$ cat config.mk
export PLATFORM = ihp-sg13g2
export DESIGN_NAME = merge4
export DESIGN_NICKNAME = d
export VERILOG_FILES = /design/src/rtl/merge4.sv
export SDC_FILE = /design/constraint.sdc
export NUM_CORES = 1
export LEC_CHECK = 0
export ABC_AREA = 1
export BUFFER_PORTS_ARGS = -buffer_cell sg13g2_buf_2
export CAP_MARGIN = 30
export CORE_MARGIN = 20
export CORE_UTILIZATION = 52
export DETAILED_ROUTE_END_ITERATION = 8
export GPL_TIMING_DRIVEN = 0
export PLACE_DENSITY = 0.87
export SYNTH_ARGS = -nofsm -noshare
export SYNTH_HDL_FRONTEND = slang
export SYNTH_SLANG_ARGS = --single-unit
$ cat constraint.sdc
create_clock -name clk -period 3.23 [get_ports clk]
set_input_delay 0.646 -clock clk [delete_from_list [all_inputs] [get_ports clk]]
set_output_delay 0.646 -clock clk [all_outputs]
set_load 0.05 [all_outputs]
$ cat src/rtl/merge4.sv
// Four-to-one valid/ready stream merger with round-robin arbitration.
// Each output word carries the 2-bit index of the channel it came from.
module merge4 #(
   parameter int unsigned WIDTH = 16
) (
   input  logic               clk,
   input  logic               rst_n,
   input  logic [4*WIDTH-1:0] in_data,
   input  logic [3:0]         in_valid,
   output logic [3:0]         in_ready,
   output logic [WIDTH-1:0]   out_data,
   output logic [1:0]         out_sel,
   output logic               out_valid,
   input  logic               out_ready
);

   logic [1:0] ptr;
   logic [1:0] win;
   logic [1:0] idx;
   logic       found;
   logic       load;
   logic       grant;

   assign load = !out_valid || out_ready;

   // First requesting channel scanning from ptr; ready is forced low while in reset.
   always_comb begin
      win   = '0;
      idx   = '0;
      found = 1'b0;
      for (int unsigned k = 0; k < 4; k++) begin
         idx = ptr + 2'(k);
         if (!found && in_valid[idx]) begin
            found = 1'b1;
            win   = idx;
         end
      end
      grant    = found && load && rst_n;
      in_ready = '0;
      if (grant)
         in_ready[win] = 1'b1;
   end

   always_ff @(posedge clk or negedge rst_n) begin
      if (!rst_n) begin
         out_data  <= '0;
         out_sel   <= '0;
         out_valid <= 1'b0;
         ptr       <= '0;
      end else if (grant) begin
         out_data  <= in_data[win*WIDTH +: WIDTH];
         out_sel   <= win;
         out_valid <= 1'b1;
         ptr       <= win + 2'd1;
      end else if (out_ready) begin
         out_valid <= 1'b0;
      end
   end

endmodule

==> metrics.txt, run 1 <==
Tmin final 2.956 ns; area post-placement 3957 um2; area of the multi-input gates 1687 um2; largest family of logic cells by synthesized area simple AND/OR/NAND/NOR gates; Slew Viols, Final 0; Hold Vio Cnt, Final 0; Least-Margin Pin Slew 0.2528 ns; Vias 2094; core area 5412 um2; DPL Wire Length 7814 um; Compound-Gate Fraction of Synth Area 0.08985; CTS buffer count 5; Finished Layout Cells 373; port buffer count 93; crit-path most repeated cell buf_1; sequential share of the synthesized area 0.3466; busiest metal layer after global routing Metal2; Startpoint Class primary input; Metal2 GRT Util 0.2504; TAP cells 0; xor/xnor share of the synthesized area 0.009780; global-route wire length before repair 14230 um; n_diodes 0; critical path class in -> out; synthesized area 2968 um2; multiplexer area fraction after synthesis 0; filler cell count 286; Max Fclk 338.3 MHz; Overflow after GRT 0; Slew HR 0.8992; Final GP Congestion 0.5666; Metal3 Use GR 0.1470; syn_nets 323; nets 443; CP max-delay cell buf_1; latest clock arrival within the worst-skew pair 0.19 ns; setup TNS 0 ns; CTS tree done; initial antenna violation count 0; Setup crit end kind primary output; FF+latch count, synth 21; pins over their fanout limit 0; Clk pin slew, worst setup/hold paths 0.04 ns; MaxCap Viol Count 0; Worst Path Required 2.58 ns; DIE AREA 13350 um2; Metal4 GRT Util 0; post-place setup slack 0.3087 ns; worst reg-to-reg setup slack 1.09 ns; outcome finished clean; GRT Util Overall 0.09602; Crit Path Max Fanout 8; CP peak stage delay 0.24 ns; Routed wire per std cell 24.79 um; Die H 115.6 um; Post-CTS Setup Bufs 0; fraction of layout cells with a size suffix above 1 0.3029; syn avg cell area 11.78 um2; FF/Latch Area 1029 um2; final period utilization 0.9151; setup ws final 0.2744 ns; Initial Util 0.5484; Clock Tree Buf Depth 2; via/cell ratio 5.614; 1st-iter DRT viols 170; Syn Inst Count 252; number of global-route vias before repair 2093; Synth cell types 19; CTS HTree Levels 2; DRT antenna net count 0; drt pass-1 iters 4; DR DRC count 0; Inst Count DP 365; final WL 9248 um; RSZ-0062 raised after global routing no; Post-CTS Hold Fix Bufs 0; I/O pin cnt 94; clk sink count 21; critical path cell sequence buf_2 -> buf_1 -> buf_1 -> nand2_1 -> a21oi_1 -> inv_2 -> buf_1 -> buf_1 -> buf_1 -> nor2_1 -> inv_1 -> nor2_1 -> buf_2; Worst Hold Class reg -> reg; CTS-repair resized insts 0; Root Driver buf_4; largest net degree at the start of global routing 9; die width 115.6 um; simple-gate share of the synthesized area 0.4688; Final Instance Area 4046 um2; synth warn 1; Finish-stage setup viols 0; site row count 19; Area Overhead vs Synth 36.31%; Worst EP arrival 2.31 ns; Worst Skew 0.009925 ns
logic make-up after synthesis:
group           Yosys count
xor+xnor                  2
buf+inv                  29
flops                    21
simple gates            171
compound gates           29
area by class of cell:
class | instances | area share
Timing Repair Buffer | 113 | 0.2444
Inverter | 14 | 0.02063
Buffer | 15 | 0.04170
Sequential cell | 21 | 0.2543
Clock inverter | 3 | 0.004036
Clock buffer | 5 | 0.01794
Multi-Input combinational cell | 202 | 0.4170
placed cells by master (no fill, tap or decap), drive strengths merged, types with 3 or more instances in the layout:
| master | count |
|---|---|
| o21ai | 3 |
| inv | 17 |
| buf | 133 |
| dfrbpq | 21 |
| nand2 | 51 |
| nor2b | 18 |
| nor2 | 42 |
| nand3 | 59 |
| a21oi | 25 |
final timing paths:
check,start,endpoint,cells after the start
max,rst_n,in_ready[0],13
min,out_sel[0]$_DFFE_PN0P_,out_sel[0]$_DFFE_PN0P_,2
max reg2reg,ptr[0]$_DFFE_PN0P_,out_data[2]$_DFFE_PN0P_,16
min reg2reg,out_sel[0]$_DFFE_PN0P_,out_sel[0]$_DFFE_PN0P_,2
max in group asynchronous,rst_n,out_data[1]$_DFFE_PN0P_,3
min in group asynchronous,rst_n,out_data[9]$_DFFE_PN0P_,2
routing by layer:
metal | vias to the layer above | wire, um | part of all wire
Metal5 | - | 0 | 0
Metal2 | 941 | 4988 | 0.54
Metal3 | 67 | 3995 | 0.43
Metal4 | 0 | 264 | 0.029
Metal1 | 1086 | - | -
critical path: cells and delay by family:
kind / cells / cell delay, ns
buffers and inverters: 9 / 1.18
AOI/OAI and AO/OA: 1 / 0.19
and+or+nand+nor: 3 / 0.29
synthesized netlist by cell type:
cell type	number	area share
o21ai_1	3	0.0092
inv_1	12	0.022
buf_1	4	0.0098
buf_8	2	0.016
dfrbpq_1	21	0.35
xnor2_1	1	0.0049
nand2_1	51	0.12
inv_2	1	0.0024
buf_2	7	0.021
buf_4	2	0.0098
a21oi_1	25	0.076
nor2b_1	18	0.055
inv_4	1	0.0037
nor2_2	2	0.0073
nor2_1	40	0.098
a21o_1	1	0.0043
xor2_1	1	0.0049
nand3_1	59	0.18
nand4_1	1	0.0037
registers in the layout (all words and copies together) (netlist names):
signal / cells
out_data: 16
out_sel: 2
ptr: 2
out_valid: 1
through the flow:
step             util  hold WS, ns
6_report       0.7476       0.2995
5_1_grt        0.7476       0.3283
4_1_cts        0.7476       0.3013
3_5_place_dp   0.7311       0.2890
3_3_place_gp   0.7043       0.2819
2_1_floorplan       -       0.3559
Power of run 1 is not shown: default switching activity piles up to over one toggle a cycle in this logic, so the estimate is an artifact.
==> inputs of run 2 (changes only) <==
CORE_UTILIZATION = 53   (was 52)
CTS_BUF_LIST = sg13g2_buf_2   (was unset)
PLACE_DENSITY = 0.88   (was 0.87)
==> metrics.txt, run 2 (synthesis results as in run 1) <==
outcome finished clean (unchanged); r2r worst-path depth 16 (unchanged); port buffer count 93 (unchanged); 1st-iter DRT viols 112 (was 170); CTS-repair resized insts 0 (unchanged); Slew Viols, Final 0 (unchanged); WL Metal3 3637 um (was 3995 um); die width 114.8 um (was 115.6 um); Worst Skew 0.01041 ns (was 0.009925 ns); WL Metal2 4805 um (was 4988 um); Metal4 WL 400 um (was 264 um); DIE AREA 13190 um2 (was 13350 um2); CTS HTree Levels 2 (unchanged); setup TNS 0 ns (unchanged); Startpoint Class primary input (unchanged); Reg2Reg Capture Point out_data[4]$_DFFE_PN0P_ (was out_data[2]$_DFFE_PN0P_); Initial Util 0.5555 (was 0.5484); MaxCap Viol Count 0 (unchanged); Tmin final 2.882 ns (was 2.956 ns); core area 5343 um2 (was 5412 um2); area of the multi-input gates 1687 um2 (unchanged); DPL Wire Length 7564 um (was 7814 um); Max Fclk 347.0 MHz (was 338.3 MHz); Crit Path Max Fanout 8 (unchanged); largest net degree at the start of global routing 9 (unchanged); critical path cell sequence buf_2 -> buf_1 -> buf_1 -> nand2_1 -> a21oi_1 -> inv_2 -> buf_1 -> buf_1 -> buf_1 -> nor2_1 -> inv_1 -> nor2_1 -> buf_2 (unchanged); Least-Margin Pin Slew 0.2338 ns (was 0.2528 ns); Finish-stage setup viols 0 (unchanged); Post-CTS Hold Fix Bufs 0 (unchanged); Largest Register out_data (unchanged); Largest regs out_data (16), out_sel (2), ptr (2) (unchanged); crit-path most repeated cell buf_1 (unchanged); FF/Latch Area 1029 um2 (unchanged); global-route wire length before repair 13560 um (was 14230 um); CP peak stage delay 0.25 ns (was 0.24 ns); Critical Path End in_ready[0] (unchanged); final WL 8849 um (was 9248 um); DR DRC count 0 (unchanged); via/cell ratio 5.548 (was 5.614); Root Driver buf_2 (was buf_4); pins over their fanout limit 0 (unchanged); latest clock arrival within the worst-skew pair 0.20 ns (was 0.19 ns); most frequent cells in the layout buf_2, nand3_1, nand2_1 (unchanged); Overflow after GRT 0 (unchanged); worst reg-to-reg setup slack 1.15 ns (was 1.09 ns); max FFs per register 16 (unchanged); Area Overhead vs Synth 35.64% (was 36.31%); RSZ-0062 raised after global routing no (unchanged); Clk pin slew, worst setup/hold paths 0.06 ns (was 0.04 ns); initial antenna violation count 0 (unchanged); clk sink count 21 (unchanged); Die H 114.8 um (was 115.6 um); CP max-delay cell buf_1 (unchanged); Clock Tree Buf Depth 2 (unchanged); number of global-route vias before repair 2098 (was 2093); Slew HR 0.9068 (was 0.8992); I/O pin cnt 94 (unchanged); DRT antenna net count 0 (unchanged); fraction of layout cells with a size suffix above 1 0.3021 (was 0.3029); commonest non-fill, non-tap cell in the layout buf_2 (unchanged); site row count 19 (unchanged); Worst Path Required 2.58 ns (about the same); Hold Vio Cnt, Final 0 (unchanged); Worst R2R Start ptr[0]$_DFFE_PN0P_ (unchanged); CTS tree done (unchanged); critical path class in -> out (unchanged); Worst Hold Class reg -> reg (unchanged); GRT Util Overall 0.09528 (was 0.09602); filler cell count 289 (was 286); Worst EP arrival 2.24 ns (was 2.31 ns); n_diodes 0 (unchanged); final period utilization 0.8923 (was 0.9151); Setup crit end kind primary output (unchanged); Vias 2075 (was 2094); drt pass-1 iters 4 (unchanged); CTS buffer count 5 (unchanged); Routed wire per std cell 23.66 um (was 24.79 um); Final GP Congestion 0.5773 (was 0.5666); CP startpoint rst_n (unchanged); TAP cells 0 (unchanged); nets 444 (was 443)
[run 2: cell types whose count changed in the layout (fill, tap and decap cells not counted), sizes merged]
cell and delta:
buf +1
[run 2: how the worst min path moves through the flow]
stage                             startpoint                       end  slack, ns  cells after the start
floorplan                 ptr[1]$_DFFE_PN0P_        ptr[1]$_DFFE_PN0P_       0.36                      2
global placement      out_sel[0]$_DFFE_PN0P_    out_sel[0]$_DFFE_PN0P_       0.28                      2
detailed placement    out_sel[0]$_DFFE_PN0P_    out_sel[0]$_DFFE_PN0P_       0.28                      2
CTS                   out_sel[0]$_DFFE_PN0P_    out_sel[0]$_DFFE_PN0P_       0.30                      2
global route        out_data[12]$_DFFE_PN0P_  out_data[12]$_DFFE_PN0P_       0.33                      2
finish                out_sel[0]$_DFFE_PN0P_    out_sel[0]$_DFFE_PN0P_       0.30                      2
[run 2: metal layers]
metal | up-vias | share of wire | global-route usage
Metal3 | 90 | 0.41 | 0.1398
Metal5 | - | 0.00057 | 0
Metal4 | 2 | 0.045 | 0
Metal1 | 1084 | - | -
Metal2 | 899 | 0.54 | 0.2559
[run 2: area by class of cell]
cell class              count  share of cell area
clock inverters             3            0.004056
multi-input cells         202              0.4191
plain buffers              15             0.04191
clock buffers               5             0.01127
flip-flops and latches     21              0.2555
inverters                  14             0.02073
repair buffers            114              0.2474
[run 2: metrics by stage]
stage	cells	cell area (um2)	hold slack, ns	util	setup WS (ns)
2_1_floorplan	252	2968	0.3559	-	0.8441
3_3_place_gp	345	3812	0.2785	0.7134	0.6424
3_5_place_dp	365	3957	0.2801	0.7406	0.3247
4_1_cts	373	4019	0.2987	0.7521	0.2759
5_1_grt	374	4026	0.3313	0.7535	0.09012
6_report	374	4026	0.2984	0.7535	0.3478
[run 2: critical path, delay by kind of cell]
family,cells,cell delay [ns]
AND/OR/NAND/NOR,3,0.27
buffers and inverters,9,1.15
AO/OA/AOI/OAI,1,0.17
[run 2: what timing repair did]
item                                   4_1_cts  5_1_grt
endpoints found under the hold margin        0        0
setup buffers                                0        1
setup endpoints to repair                    0        1
Power of run 2 is left out for the same reason.
==> inputs of run 3 (changes only) <==
PLACE_DENSITY = 0.92   (was 0.88)
RECOVER_POWER = 100   (was unset)
==> metrics.txt, run 3 (synthesis results as in run 1) <==
via/cell ratio 5.668 (was 5.548); critical path cell sequence buf_2 -> buf_1 -> buf_1 -> nand2_1 -> a21oi_1 -> inv_2 -> buf_1 -> buf_1 -> buf_1 -> nor2_1 -> inv_1 -> nor2_1 -> buf_2 (unchanged); Setup crit end kind primary output (unchanged); Slew Viols, Final 0 (unchanged); Finish-stage setup viols 0 (unchanged); Routed wire per std cell 24.75 um (was 23.66 um); Finished Layout Cells 373 (was 374); Area Overhead vs Synth 33.13% (was 35.64%); Inst Count DP 365 (unchanged); CP max-delay cell buf_1 (unchanged); Root Driver buf_2 (unchanged); clk sink count 21 (unchanged); die width 114.8 um (unchanged); CP startpoint rst_n (unchanged); TAP cells 0 (unchanged); DRT antenna net count 0 (unchanged); Die H 114.8 um (unchanged); Least-Margin Pin Slew 0.2470 ns (was 0.2338 ns); drt pass-1 iters 4 (unchanged); worst reg-to-reg setup slack 1.08 ns (was 1.15 ns); RSZ-0062 raised after global routing no (unchanged); Initial Util 0.5555 (unchanged); commonest non-fill, non-tap cell in the layout buf_2 (unchanged); core area 5343 um2 (unchanged); MaxCap Viol Count 0 (unchanged); r2r worst-path depth 16 (unchanged); Slew HR 0.9015 (was 0.9068); fraction of layout cells with a size suffix above 1 0.2332 (was 0.3021); Post-CTS Setup Bufs 0 (unchanged); Worst EP arrival 2.35 ns (was 2.24 ns); Clk pin slew, worst setup/hold paths 0.06 ns (about the same); crit-path most repeated cell buf_1 (unchanged); Worst Skew 0.01505 ns (was 0.01041 ns); latest clock arrival within the worst-skew pair 0.21 ns (was 0.20 ns); nets 443 (was 444); outcome finished clean (unchanged); setup TNS 0 ns (unchanged); pins over their fanout limit 0 (unchanged); Clock Tree Buf Depth 2 (unchanged); CTS-repair resized insts 0 (unchanged); I/O pin cnt 94 (unchanged); CTS HTree Levels 2 (unchanged); initial antenna violation count 0 (unchanged); Vias 2114 (was 2075); Crit Path Max Fanout 8 (unchanged); global-route wire length before repair 13510 um (was 13560 um); Final GP Congestion 0.5642 (was 0.5773); DR DRC count 0 (unchanged); GRT Util Overall 0.09689 (was 0.09528); Worst R2R Start ptr[0]$_DFFE_PN0P_ (unchanged); most frequent cells in the layout buf_2, nand3_1, nand2_1 (unchanged); Critical Path End in_ready[0] (unchanged); Tmin final 2.996 ns (was 2.882 ns); largest net degree at the start of global routing 9 (unchanged); CP peak stage delay 0.25 ns (about the same); Post-CTS Hold Fix Bufs 0 (unchanged); DIE AREA 13190 um2 (unchanged); Worst Path Required 2.58 ns (about the same); final period utilization 0.9276 (was 0.8923); CTS tree done (unchanged); max FFs per register 16 (unchanged); DPL Wire Length 7890 um (was 7564 um); Largest Register out_data (unchanged); 1st-iter DRT viols 131 (was 112); site row count 19 (unchanged); Reg2Reg Capture Point out_data[11]$_DFFE_PN0P_ (was out_data[4]$_DFFE_PN0P_); final WL 9231 um (was 8849 um); n_diodes 0 (unchanged); critical path class in -> out (unchanged); Startpoint Class primary input (unchanged); Overflow after GRT 0 (unchanged); Largest regs out_data (16), out_sel (2), ptr (2) (unchanged); filler cell count 295 (was 289); Hold Vio Cnt, Final 0 (unchanged); number of global-route vias before repair 2051 (was 2098); Worst Hold Class reg -> reg (unchanged); CTS buffer count 5 (unchanged); port buffer count 93 (unchanged); Max Fclk 333.8 MHz (was 347.0 MHz)
run 3: cell count changes in the layout (fill, tap and decap cells not counted):
cell   change
buf_1     +25
buf_8      -1
buf_4      -1
buf_2     -24
run 3: how the worst min path moves through the flow:
stage          cells after the start  slack, ns                endpoint                    from
2_1_floorplan                      2       0.36      ptr[1]$_DFFE_PN0P_      ptr[1]$_DFFE_PN0P_
3_3_place_gp                       2       0.28  out_sel[0]$_DFFE_PN0P_  out_sel[0]$_DFFE_PN0P_
3_5_place_dp                       2       0.28  out_sel[0]$_DFFE_PN0P_  out_sel[0]$_DFFE_PN0P_
4_1_cts                            2       0.30  out_sel[0]$_DFFE_PN0P_  out_sel[0]$_DFFE_PN0P_
5_1_grt                            2       0.32  out_sel[0]$_DFFE_PN0P_  out_sel[0]$_DFFE_PN0P_
6_report                           2       0.30  out_sel[0]$_DFFE_PN0P_  out_sel[0]$_DFFE_PN0P_
run 3: stage by stage:
stage / area, um2 / setup slack (ns) / utilization / hold slack [ns]
floorplan: 2968 / 0.8441 / - / 0.3559
global placement: 3812 / 0.6198 / 0.7134 / 0.2786
detailed placement: 3957 / 0.2424 / 0.7406 / 0.2830
CTS: 4019 / 0.2364 / 0.7521 / 0.3021
global route: 3952 / 0.03762 / 0.7396 / 0.3226
finish: 3952 / 0.2338 / 0.7396 / 0.2991
run 3: area by class of cell:
| cell class | count | area (um2) | share of cell area |
|---|---|---|---|
| buffer | 15 | 139.7 | 0.03535 |
| clock buffer | 5 | 45.36 | 0.01148 |
| clock inverter | 3 | 16.33 | 0.004132 |
| inverter | 14 | 83.46 | 0.02112 |
| multi-input combinational | 202 | 1687 | 0.4270 |
| sequential | 21 | 1029 | 0.2603 |
| timing repair buffer | 113 | 950.7 | 0.2406 |
run 3: per-layer routing:
metal	up-vias	global-route usage	wire, um
Metal1	1088	-	-
Metal2	930	0.2443	4498
Metal3	96	0.1528	4097
Metal4	0	0.001865	634
Metal5	-	0	0
run 3: critical path, delay by kind of cell:
kind / cells / cell delay (ns)
buffers and inverters: 9 / 1.21
and+or+nand+nor: 3 / 0.29
AOI/OAI and AO/OA: 1 / 0.21
Power of run 3 is left out for the same reason.
